$ cat src/rtl/aes_pkg.sv
// Shared AES definitions for the decryption datapath.
// - aes_state_t / aes_col_t: 128-bit state and 32-bit column types
//   (column c = state[127-32c -: 32], row 0 = MSB byte of each column).
// - imc_state_e: control states of the iterative InvMixColumns block.
// - xtime() and the gf_mul_* helpers: GF(2^8) constant multiplies over
//   0x11B, built purely from xtime chains so no tables or multipliers appear.
package aes_pkg;

    typedef logic [127:0] aes_state_t;
    typedef logic [31:0]  aes_col_t;

    typedef enum logic [1:0] {
        ST_IDLE = 2'd0,
        ST_CALC = 2'd1,
        ST_DONE = 2'd2
    } imc_state_e;

    // Multiply by x (0x02) modulo x^8+x^4+x^3+x+1.
    function automatic logic [7:0] xtime(input logic [7:0] b);
        return {b[6:0], 1'b0} ^ (b[7] ? 8'h1b : 8'h00);
    endfunction

    // 0x09 = x^3 + 1
    function automatic logic [7:0] gf_mul_9(input logic [7:0] b);
        logic [7:0] x8;
        x8 = xtime(xtime(xtime(b)));
        return x8 ^ b;
    endfunction

    // 0x0b = x^3 + x + 1
    function automatic logic [7:0] gf_mul_b(input logic [7:0] b);
        logic [7:0] x2;
        logic [7:0] x8;
        x2 = xtime(b);
        x8 = xtime(xtime(x2));
        return x8 ^ x2 ^ b;
    endfunction

    // 0x0d = x^3 + x^2 + 1
    function automatic logic [7:0] gf_mul_d(input logic [7:0] b);
        logic [7:0] x4;
        logic [7:0] x8;
        x4 = xtime(xtime(b));
        x8 = xtime(x4);
        return x8 ^ x4 ^ b;
    endfunction

    // 0x0e = x^3 + x^2 + x
    function automatic logic [7:0] gf_mul_e(input logic [7:0] b);
        logic [7:0] x2;
        logic [7:0] x4;
        logic [7:0] x8;
        x2 = xtime(b);
        x4 = xtime(x2);
        x8 = xtime(x4);
        return x8 ^ x4 ^ x2;
    endfunction

endpackage

$ cat src/rtl/inv_mix_column_calc.sv
// Combinational InvMixColumns of a single AES column.
// Ports:
//   col      in  32  input column, byte b0 (row 0) in bits [31:24]
//   col_out  out 32  transformed column, same byte layout
// r_i = 0e*b_i ^ 0b*b_(i+1) ^ 0d*b_(i+2) ^ 09*b_(i+3), indices mod 4.
module inv_mix_column_calc
    import aes_pkg::*;
(
    input  aes_col_t col,
    output aes_col_t col_out
);

    logic [7:0] b0_s;
    logic [7:0] b1_s;
    logic [7:0] b2_s;
    logic [7:0] b3_s;

    assign b0_s = col[31:24];
    assign b1_s = col[23:16];
    assign b2_s = col[15:8];
    assign b3_s = col[7:0];

    assign col_out[31:24] = gf_mul_e(b0_s) ^ gf_mul_b(b1_s) ^ gf_mul_d(b2_s) ^ gf_mul_9(b3_s);
    assign col_out[23:16] = gf_mul_e(b1_s) ^ gf_mul_b(b2_s) ^ gf_mul_d(b3_s) ^ gf_mul_9(b0_s);
    assign col_out[15:8]  = gf_mul_e(b2_s) ^ gf_mul_b(b3_s) ^ gf_mul_d(b0_s) ^ gf_mul_9(b1_s);
    assign col_out[7:0]   = gf_mul_e(b3_s) ^ gf_mul_b(b0_s) ^ gf_mul_d(b1_s) ^ gf_mul_9(b2_s);

endmodule

$ cat src/rtl/inv_mix_columns_seq.sv
// Iterative AES InvMixColumns: accepts one 128-bit state over in_valid/in_ready,
// transforms COLS_PER_CYCLE columns per clock (1, 2 or 4; N = 4/COLS_PER_CYCLE
// clocks), then presents the result over out_valid/out_ready.
// Ports:
//   clk        in   1    rising-edge clock
//   rst        in   1    synchronous active-high reset
//   in_valid   in   1    in_data valid
//   in_ready   out  1    IDLE, or DONE with the result being taken this cycle
//   in_data    in   128  AES state
//   out_valid  out  1    out_data valid (held until out_ready)
//   out_ready  in   1    downstream accepts out_data
//   out_data   out  128  InvMixColumns(in_data)
//   busy       out  1    high in CALC or DONE
module inv_mix_columns_seq
    import aes_pkg::*;
#(
    parameter int COLS_PER_CYCLE = 1
) (
    input  logic         clk,
    input  logic         rst,
    input  logic         in_valid,
    output logic         in_ready,
    input  logic [127:0] in_data,
    output logic         out_valid,
    input  logic         out_ready,
    output logic [127:0] out_data,
    output logic         busy
);

    // Column index of the first column of the final group; the 2-bit counter
    // wraps back to zero naturally when the step is added on that group.
    localparam logic [1:0] LAST_IDX = 2'(4 - COLS_PER_CYCLE);
    localparam logic [1:0] IDX_STEP = 2'(COLS_PER_CYCLE);

    imc_state_e  state_r;
    logic [1:0]  col_idx_r;
    aes_state_t  work_r;
    aes_state_t  next_work_s;
    logic        out_valid_r;
    aes_state_t  out_data_r;
    logic        busy_r;

    logic [1:0]  sel_s      [COLS_PER_CYCLE];
    aes_col_t    cur_col_s  [COLS_PER_CYCLE];
    aes_col_t    calc_col_s [COLS_PER_CYCLE];

    // One column datapath per column handled in a cycle; column c lives at
    // bit offset (3-c)*32, and 3-c of a 2-bit index is simply ~c.
    for (genvar g = 0; g < COLS_PER_CYCLE; g++) begin : gen_col
        assign sel_s[g]     = col_idx_r + 2'(g);
        assign cur_col_s[g] = work_r[{~sel_s[g], 5'd0} +: 32];

        inv_mix_column_calc u_calc (
            .col     (cur_col_s[g]),
            .col_out (calc_col_s[g])
        );
    end

    // Working state with the current group of columns replaced by their transform.
    always_comb begin
        next_work_s = work_r;
        for (int g = 0; g < COLS_PER_CYCLE; g++) begin
            next_work_s[{~sel_s[g], 5'd0} +: 32] = calc_col_s[g];
        end
    end

    // Ready is held low during reset so nothing is accepted on a reset edge.
    assign in_ready  = ~rst & ((state_r == ST_IDLE) | ((state_r == ST_DONE) & out_ready));
    assign out_valid = out_valid_r;
    assign out_data  = out_data_r;
    assign busy      = busy_r;

    // Control FSM, column counter, working register and registered outputs.
    always_ff @(posedge clk) begin
        if (rst) begin
            state_r     <= ST_IDLE;
            col_idx_r   <= 2'd0;
            work_r      <= '0;
            out_valid_r <= 1'b0;
            out_data_r  <= '0;
            busy_r      <= 1'b0;
        end else begin
            case (state_r)
                ST_IDLE: begin
                    if (in_valid) begin
                        work_r    <= in_data;
                        col_idx_r <= 2'd0;
                        busy_r    <= 1'b1;
                        state_r   <= ST_CALC;
                    end else begin
                        state_r   <= ST_IDLE;
                    end
                end
                ST_CALC: begin
                    work_r    <= next_work_s;
                    col_idx_r <= col_idx_r + IDX_STEP;
                    if (col_idx_r == LAST_IDX) begin
                        out_data_r  <= next_work_s;
                        out_valid_r <= 1'b1;
                        state_r     <= ST_DONE;
                    end else begin
                        state_r     <= ST_CALC;
                    end
                end
                ST_DONE: begin
                    if (out_ready) begin
                        out_valid_r <= 1'b0;
                        if (in_valid) begin
                            // Result handed off and next block loaded on the same edge.
                            work_r    <= in_data;
                            col_idx_r <= 2'd0;
                            state_r   <= ST_CALC;
                        end else begin
                            busy_r    <= 1'b0;
                            state_r   <= ST_IDLE;
                        end
                    end else begin
                        state_r <= ST_DONE;
                    end
                end
                default: begin
                    state_r     <= ST_IDLE;
                    col_idx_r   <= 2'd0;
                    out_valid_r <= 1'b0;
                    busy_r      <= 1'b0;
                end
            endcase
        end
    end

endmodule
$ cat config.mk
export PLATFORM = asap7
export DESIGN_NAME = inv_mix_columns_seq
export DESIGN_NICKNAME = d
export VERILOG_FILES = /design/src/rtl/aes_pkg.sv /design/src/rtl/inv_mix_column_calc.sv /design/src/rtl/inv_mix_columns_seq.sv
export SDC_FILE = /design/constraint.sdc
export NUM_CORES = 1
export LEC_CHECK = 0
export CAP_MARGIN = 20
export CORE_ASPECT_RATIO = 1.4
export CORE_UTILIZATION = 60
export CORNER = BC
export DETAILED_ROUTE_END_ITERATION = 6
export DONT_BUFFER_PORTS = 1
export GPL_ROUTABILITY_DRIVEN = 0
export PLACE_DENSITY = 0.78
export SLEW_MARGIN = 30
export SYNTH_ARGS = -nofsm -noshare
export SYNTH_HDL_FRONTEND = slang
export SYNTH_HIERARCHICAL = 1
export SYNTH_MINIMUM_KEEP_SIZE = 0
export SYNTH_SLANG_ARGS = --single-unit
$ cat constraint.sdc
# times in ps, capacitances in fF
create_clock -name clk -period 1050 [get_ports clk]
set_input_delay 315 -clock clk [delete_from_list [all_inputs] [get_ports clk]]
set_output_delay 315 -clock clk [all_outputs]
set_load 0.5 [all_outputs]
==> results of run 1 <==
[final timing paths]
kind / from / end / slack [ps] / cells past startpoint
max: rst / in_ready / 344 / 2
min: work_r[2]$_SDFFE_PP0P_ / work_r[2]$_SDFFE_PP0P_ / 36 / 1
max reg2reg: col_idx_r[1]$_SDFFE_PP0P_ / work_r[123]$_SDFFE_PP0P_ / 473 / 12
min reg2reg: work_r[2]$_SDFFE_PP0P_ / work_r[2]$_SDFFE_PP0P_ / 36 / 1
[cell usage after synthesis (22+ instances only)]
cell type	number	share of area, %
NAND2x1	163	5.8
XNOR2x2	146	9.6
AO32x1	96	4.6
OA21x2	64	2.7
OA211x2	245	12
INVx1	260	4.7
AO21x1	164	5.9
NOR2x1	33	1.2
BUFx2	145	4.3
BUFx3	25	0.89
OR3x1	99	3.5
XNOR2x1	48	3.4
XOR2x2	22	1.4
DFFHQNx1	262	31
AND3x1	35	1.3
[metal layers]
| layer | vias up | routed length [um] | global-route usage (%) |
|---|---|---|---|
| M1 | 6245 | - | - |
| M5 | 10 | 519 | 7.75 |
| M3 | 1639 | 3180 | 31.5 |
| M6 | 4 | 8 | 0.0895 |
| M7 | - | 9 | 0.0678 |
| M2 | 9715 | 1920 | 30.7 |
| M4 | 303 | 922 | 5.14 |
[sequential cells by signal, indices dropped and copies added (netlist names)]
signal / count
out_valid: 1
work_r: 128
state_r: 2
out_data: 128
col_idx_r: 2
busy: 1
[through the flow]
stage	worst slack, ps	util, %	hold slack [ps]	area, sq um	cells
final	344	59.4	35.9	240	1951
after global routing	346	59.4	36.6	240	1951
after CTS	353	59.3	35.9	239	1949
after detailed placement	353	57.9	35.7	234	1926
after global placement	352	57.7	35.6	233	1923
after floorplan	304	-	34.6	244	1932
[logic make-up (layout without fill, tap and decap cells)]
logic type	count (synthesis)	count (layout)	share of synthesized area, %
AOI/OAI and AO/OA	638	638	29.3
xor gates and xnor gates	220	220	14.7
buffers and inverters	460	303	12.1
DFF	262	262	31.3
and+or+nand+nor	352	352	12.6
[final cells by class]
type	count	area [sq um]	share of cell area (%)
clock buffer	19	5.07	2.11
tap	176	5.13	2.14
inverter	263	11.6	4.83
clock inverter	4	0.569	0.237
multi-input combinational	1210	139	57.7
timing repair buffer	17	2.65	1.11
sequential	262	76.4	31.8
==> impl_metrics.toml, run 1 <==
[status]
status = "completed"

[clock_network]
path_clk_slew_ps = 16
clk_path_buf_depth = 3
tritoncts = "done"
cts-resized-gates = 0
numCtsBuffers = 14
insertion_delay_ps = 67
clock-root-buffer = "BUFx8"
cts_setup_buffers = 0
holdBufCountCts = 0
clock_sink_count = 262
htreeDepth = 1

[die]
die_y_um = 25.9
core-area_sq_um = 404
die_area_sq_um = 493
fp.dieW_um = 19.1
initial_core_util_pct = 60.5
fp-row-count = 88
io_pins = 263

[routing]
dr.pass1.iters = 4
postRouteAntennaNets = 0
wl_mm = 6.55
num_vias = 17900
first_iter_violations = 540
avgRoutedWirePerCell_um = 3.36
drc = 0
vias_per_cell = 9.18

[cells_and_area]
n_antenna_cell = 0
drive_above_1_share_pct = 30.9
syn2layout_area_growth_pct = -1.73
nNetsFinal = 1900
mostFrequentLayoutCells = "260 x DFFHQNx1, 258 x INVx1, 245 x OA211x2, 163 x AO21x1, 162 x NAND2x1"
layout_commonest_cell = "DFFHQNx1"
n_fill_cell = 2062

[global_routing]
grt_pass1_vias = 15300
overflow = 0
gr-usage-all-layers_pct = 15.4
grt_max_degree = 212
grt_pass1_wl_mm = 9.27

[critical_path]
cp-end-kind = "output port"
cp-start-kind = "input pin"
worstPathArrival_ps = 391
critPathKind = "in -> out"
crit_family = "compound AO/OA/AOI/OAI gates"
crit_chain = "INVx3 > OA211x2"
slowest_delay_ps = 45
slowest_stage = "OA211x2"
cp.required_ps = 735
crit_buf_inv = 1
crit_fanout = 38

[timing]
min_period_ps = 706
fmax_mhz = 1420
finalSetupViolCount = 0
setup_tns_ps = 0
fin_crit_sh_pct = 67.3
worst_slew_pin_slew_ps = 253
max-slew-margin-rel_pct = 20.8
fin_skew_ps = 8.47
hold_viol_final = 0
rsz0062_at_grt = "no"
finalMaxSlewViolations = 0

[yosys]
synth_warnings = 33
async_reset_ff_share_pct = 0
yosysSeqAreaShare_pct = 31.3
syn-instance-count = 1932
yosysUniqueCellTypes = 30
netlist_area_sq_um = 244
ys.flop_type = "DFFHQNx1"
synth_area_per_cell_sq_um = 0.126
synth_nets = 2064
ys_ff_latch = 262

[placement]
dp_hpwl_mm = 4.66
io_buffers = 0

[run]
maxCapViolCount = 0

[worst_hold_path]
hold_path_class = "reg -> reg"
Power of run 1 is left out: the tool's default activity adds up to more than one toggle a clock period on the data nets, which glitch-free logic cannot reach.
==> run 2: changes to the inputs <==
--- a/config.mk
+++ b/config.mk
@@ -7,12 +7,12 @@
 export LEC_CHECK = 0
 export CAP_MARGIN = 20
 export CORE_ASPECT_RATIO = 1.4
-export CORE_UTILIZATION = 60
+export CORE_UTILIZATION = 58
 export CORNER = BC
 export DETAILED_ROUTE_END_ITERATION = 6
 export DONT_BUFFER_PORTS = 1
 export GPL_ROUTABILITY_DRIVEN = 0
-export PLACE_DENSITY = 0.78
+export PLACE_DENSITY = 0.79
 export SLEW_MARGIN = 30
 export SYNTH_ARGS = -nofsm -noshare
 export SYNTH_HDL_FRONTEND = slang
==> constraint.sdc (replaced) <==
# times in ps, capacitances in fF
create_clock -name clk -period 570 [get_ports clk]
set_input_delay 171 -clock clk [delete_from_list [all_inputs] [get_ports clk]]
set_output_delay 171 -clock clk [all_outputs]
set_load 0.5 [all_outputs]
==> run 2 against run 1 <==
Die area grew 3.1%. Non-clock buffer count increased by 10. Global-route usage decreased by 0.11 points. Critical path depth increased by 9. Largest cell class unchanged.
==> impl_metrics.toml, run 2 (synthesis results as in run 1) <==
[routing]
avgRoutedWirePerCell_um = 3.40
dr.pass1.iters = 5
wl_m3_mm = 3.20
num_vias = 17700
wl_m4_mm = 1.04
vias_per_cell = 9.02
m2_length_mm = 1.87
first_iter_violations = 694
drc = 0
wl_mm = 6.68
postRouteAntennaNets = 0

[cells_and_area]
syn2layout_area_growth_pct = -1.24
layout_commonest_cell = "DFFHQNx1"
drive_above_1_share_pct = 31.3
n_antenna_cell = 0
nNetsFinal = 1910
mostFrequentLayoutCells = "260 x DFFHQNx1, 258 x INVx1, 245 x OA211x2, 163 x AO21x1, 162 x NAND2x1"

[clock_network]
cts-resized-gates = 0
cts_setup_buffers = 0
insertion_delay_ps = 66
path_clk_slew_ps = 18
holdBufCountCts = 0
clk_path_buf_depth = 3
tritoncts = "done"
htreeDepth = 1
clock_sink_count = 262
clock-root-buffer = "BUFx8"
numCtsBuffers = 14

[timing]
fin_skew_ps = 7.81
finalSetupViolCount = 0
worst_slew_pin_slew_ps = 240
setup_tns_ps = 0
fin_crit_sh_pct = 87.6
rsz0062_at_grt = "no"
max-slew-margin-rel_pct = 25.0
finalMaxSlewViolations = 0
min_period_ps = 499
fmax_mhz = 2000
hold_viol_final = 0

[critical_path]
reg2reg_depth = 11
cpMostUsedCell = "XNOR2x1"
critPathKind = "reg -> reg"
cp.required_ps = 630
crit_chain = "INVx2 > BUFx3 > AO21x1 > XNOR2x2 > XNOR2x1 > XOR2x1 > XNOR2x1 > XNOR2x1 > OR3x1 > AO21x1 > AO32x1"
slowest_stage = "INVx2"
slowest_delay_ps = 94
cp-start-kind = "flop"
cp-end-kind = "flop"
crit_fanout = 70
worstPathArrival_ps = 559

[die]
die_area_sq_um = 509
core-area_sq_um = 415
initial_core_util_pct = 58.8
die_y_um = 26.3
fp-row-count = 89
fp.dieW_um = 19.3
io_pins = 263

[placement]
dp_hpwl_mm = 4.89
io_buffers = 0

[run]
maxCapViolCount = 0

[global_routing]
grt_pass1_wl_mm = 9.44
overflow = 0
gr-usage-all-layers_pct = 15.2
grt_pass1_vias = 15300
grt_max_degree = 177

[worst_hold_path]
hold_path_class = "reg -> reg"
holdPathStages = 1

[status]
status = "completed"
-- run 2: changes by cell type in the layout (fill, tap and decap cells not counted), sizes merged --
cell	before	now
BUF	36	46
INV	266	267
-- run 2: final cells by class --
type	count	area [sq um]
flip-flops and latches	262	76.4
clock buffers	19	5.07
well taps	178	5.19
fillers	2121	174
repair buffers	27	3.70
multi-input cells	1210	139
clock inverters	5	0.656
inverters	263	11.6
-- run 2: metrics by stage --
stage	area [sq um]	std cells	hold slack, ps	setup WS, ps	util [%]
after floorplan	244	1932	34.6	112	-
after global routing	241	1964	36.9	60.8	58.1
after detailed placement	235	1938	35.6	95.2	56.6
after CTS	241	1962	35.8	102	58.0
final	241	1964	36.0	70.8	58.1
after global placement	234	1936	35.5	98.8	56.4
-- run 2: path summary, 6_finish.rpt --
check / end / from / slack, ps
worst max-delay path: work_r[44]$_SDFFE_PP0P_ / col_idx_r[1]$_SDFFE_PP0P_ / 71
worst min-delay path: work_r[10]$_SDFFE_PP0P_ / work_r[10]$_SDFFE_PP0P_ / 36
worst max register to register: work_r[44]$_SDFFE_PP0P_ / col_idx_r[1]$_SDFFE_PP0P_ / 71
worst min register to register: work_r[10]$_SDFFE_PP0P_ / work_r[10]$_SDFFE_PP0P_ / 36
-- run 2: routing by layer --
layer / global-route usage (%) / vias to the layer above
M7: 0 / -
M6: 0 / 4
M5: 7.96 / 4
M4: 5.95 / 314
M3: 30.4 / 1706
M2: 30.5 / 9426
M1: - / 6268
-- run 2: worst max-delay path: cells and delay by family, from the launching register on --
kind	cells	cell delay [ps]
buffers and inverters	2	139
xor gates and xnor gates	5	132
DFF	1	80
AOI/OAI and AO/OA	3	69
and+or+nand+nor	1	25
Power of run 2 is left out for the same reason.
==> run 3: changes to the inputs <==
--- a/config.mk
+++ b/config.mk
@@ -16,6 +16,4 @@
 export SLEW_MARGIN = 30
 export SYNTH_ARGS = -nofsm -noshare
 export SYNTH_HDL_FRONTEND = slang
-export SYNTH_HIERARCHICAL = 1
-export SYNTH_MINIMUM_KEEP_SIZE = 0
 export SYNTH_SLANG_ARGS = --single-unit
==> run 3 against run 2 <==
Register-to-register slack improved by 44 ps. Count of clock-buffer cells in the layout unchanged. Via count decreased by 3.6%. Global-route usage increased by 0.46 points. Non-clock buffer count decreased by 11.
==> impl_metrics.toml, run 3 <==
[status]
status = "completed"

[worst_hold_path]
hold_path_class = "reg -> reg"
hp-start = "out_data[14]$_SDFFE_PP0P_"
worst_hold_path.endpoint = "out_data[14]$_SDFFE_PP0P_"
holdPathStages = 1

[die]
fp-row-count = 87
fp.dieW_um = 19.0
die_y_um = 25.8
core-area_sq_um = 398
initial_core_util_pct = 58.8
die_area_sq_um = 489
io_pins = 263

[yosys]
yosysTopAreaCellShare_pct = 32.6
ys_ff_latch = 262
synthTopCellsByArea = "DFFHQNx1 33%, XNOR2x2 9.8%, OA211x2 9.4%, NAND2x1 7.6%, INVx1 5.7%"
synth_fa_ha_area_share_pct = 0
synth_nets = 1984
synth-simple-area-share_pct = 14.2
synth_warnings = 1
netlist.top_cell.by_area = "DFFHQNx1"
synth-xor-area-share_pct = 14.5
yosysSeqAreaShare_pct = 32.6
async_reset_ff_share_pct = 0
synth_most_common_cell = "INVx1"
synth_comb_area_leader = "compound AO/OA/AOI/OAI gates"
netlist_area_sq_um = 234
synth_compound_area_share_pct = 28.3
ys.flop_type = "DFFHQNx1"
synth_commonest_cells = "306 x INVx1, 262 x DFFHQNx1, 203 x NAND2x1"
syn-instance-count = 1852
yosysUniqueCellTypes = 32
synth_area_per_cell_sq_um = 0.126

[routing]
m2_length_mm = 2.09
postRouteAntennaNets = 0
drc = 0
vias_per_cell = 8.87
wl_m4_mm = 1.04
wl_mm = 6.68
avgRoutedWirePerCell_um = 3.47
dr.pass1.iters = 6
wl_m3_mm = 3.06
first_iter_violations = 526
num_vias = 17100

[timing]
fin_crit_sh_pct = 82.3
rsz0062_at_grt = "no"
min_period_ps = 469
fin_skew_ps = 7.53
worst_slew_pin_slew_ps = 280
whs_ps = 41.0
fmax_mhz = 2130
max-slew-margin-rel_pct = 12.5
hold_viol_final = 0
setup_tns_ps = 0
finalMaxSlewViolations = 0
finalSetupViolCount = 0

[critical_path]
slowest_delay_ps = 27
crit_buf_inv = 1
worstPathArrival_ps = 298
r2r_slack_ps = 115
cp.required_ps = 399
cp-end-kind = "output port"
critPathKind = "in -> out"
cp-start-kind = "input pin"
reg2reg_depth = 12
rr_startpoint = "col_idx_r[0]$_SDFFE_PP0P_"
slowest_stage = "INVx2"
crit_family = "buffers and inverters"
crit_chain = "INVx2 > OA211x2"
crit_fanout = 106
regToRegEndpoint = "work_r[110]$_SDFFE_PP0P_"

[global_routing]
grt_max_degree = 159
grt_pass1_vias = 14400
gr-usage-all-layers_pct = 15.7
overflow = 0
grt_pass1_wl_mm = 9.30

[clock_network]
clk_path_buf_depth = 3
tritoncts = "done"
holdBufCountCts = 0
cts-resized-gates = 0
clock-root-buffer = "BUFx8"
htreeDepth = 1
insertion_delay_ps = 66
clock_sink_count = 262
numCtsBuffers = 14
cts_setup_buffers = 0
path_clk_slew_ps = 16

[cells_and_area]
regArea_sq_um = 76.4
n_fill_cell = 2045
drive_above_1_share_pct = 34.8
n_antenna_cell = 0
layout_commonest_cell = "INVx1"
syn2layout_area_growth_pct = 1.11
mostFrequentLayoutCells = "305 x INVx1, 260 x DFFHQNx1, 203 x NAND2x1, 189 x OA211x2, 143 x XNOR2x2"
nNetsFinal = 1877
postLayoutCoreUtil_pct = 59.5
multi_input_area_sq_um = 134

[run]
maxCapViolCount = 0

[placement]
io_buffers = 0
dp_hpwl_mm = 4.96
## run 3: area by class of cell
class	count	share of cell area, %
Clock inverter	4	0.259
Clock buffer	19	2.23
Tap cell	174	2.14
Sequential cell	262	32.3
Timing Repair Buffer	16	1.06
Multi-Input combinational cell	1145	56.4
Inverter	306	5.66
## run 3: metrics by stage
stage                     cells  setup WS [ps]  instance area [sq um]
after floorplan            1852            122                    234
after global placement     1900            145                    230
after detailed placement   1900            141                    230
after CTS                  1923            144                    236
after global routing       1926            121                    237
final                      1926            101                    237
## run 3: how the worst max path moves through the flow
stage / endpoint / slack, ps / cells after the start / from
4_1_cts: work_r[110]$_SDFFE_PP0P_ / 144 / 12 / col_idx_r[0]$_SDFFE_PP0P_
6_report: in_ready / 101 / 2 / rst
3_3_place_gp: work_r[14]$_SDFFE_PP0P_ / 145 / 12 / col_idx_r[0]$_SDFFE_PP0P_
2_1_floorplan: in_ready / 122 / 5 / rst
5_1_grt: work_r[46]$_SDFFE_PP0P_ / 121 / 12 / col_idx_r[0]$_SDFFE_PP0P_
3_5_place_dp: work_r[52]$_SDFFE_PP0P_ / 141 / 12 / col_idx_r[0]$_SDFFE_PP0P_
## run 3: per-layer routing
layer	vias up	track usage, %	share of wire, %
M1	5898	-	-
M2	9117	33.8	31
M3	1782	30.7	46
M4	291	5.80	16
M5	4	6.91	7.2
M6	0	0	0.030
M7	-	0	0
## run 3: cells by family (layout without fill, tap and decap cells)
kind of cell,count (synthesis),after routing
buf+inv,445,345
flops,262,262
compound gates,564,564
xor+xnor,209,209
simple gates,372,372
Power of run 3 is left out for the same reason.
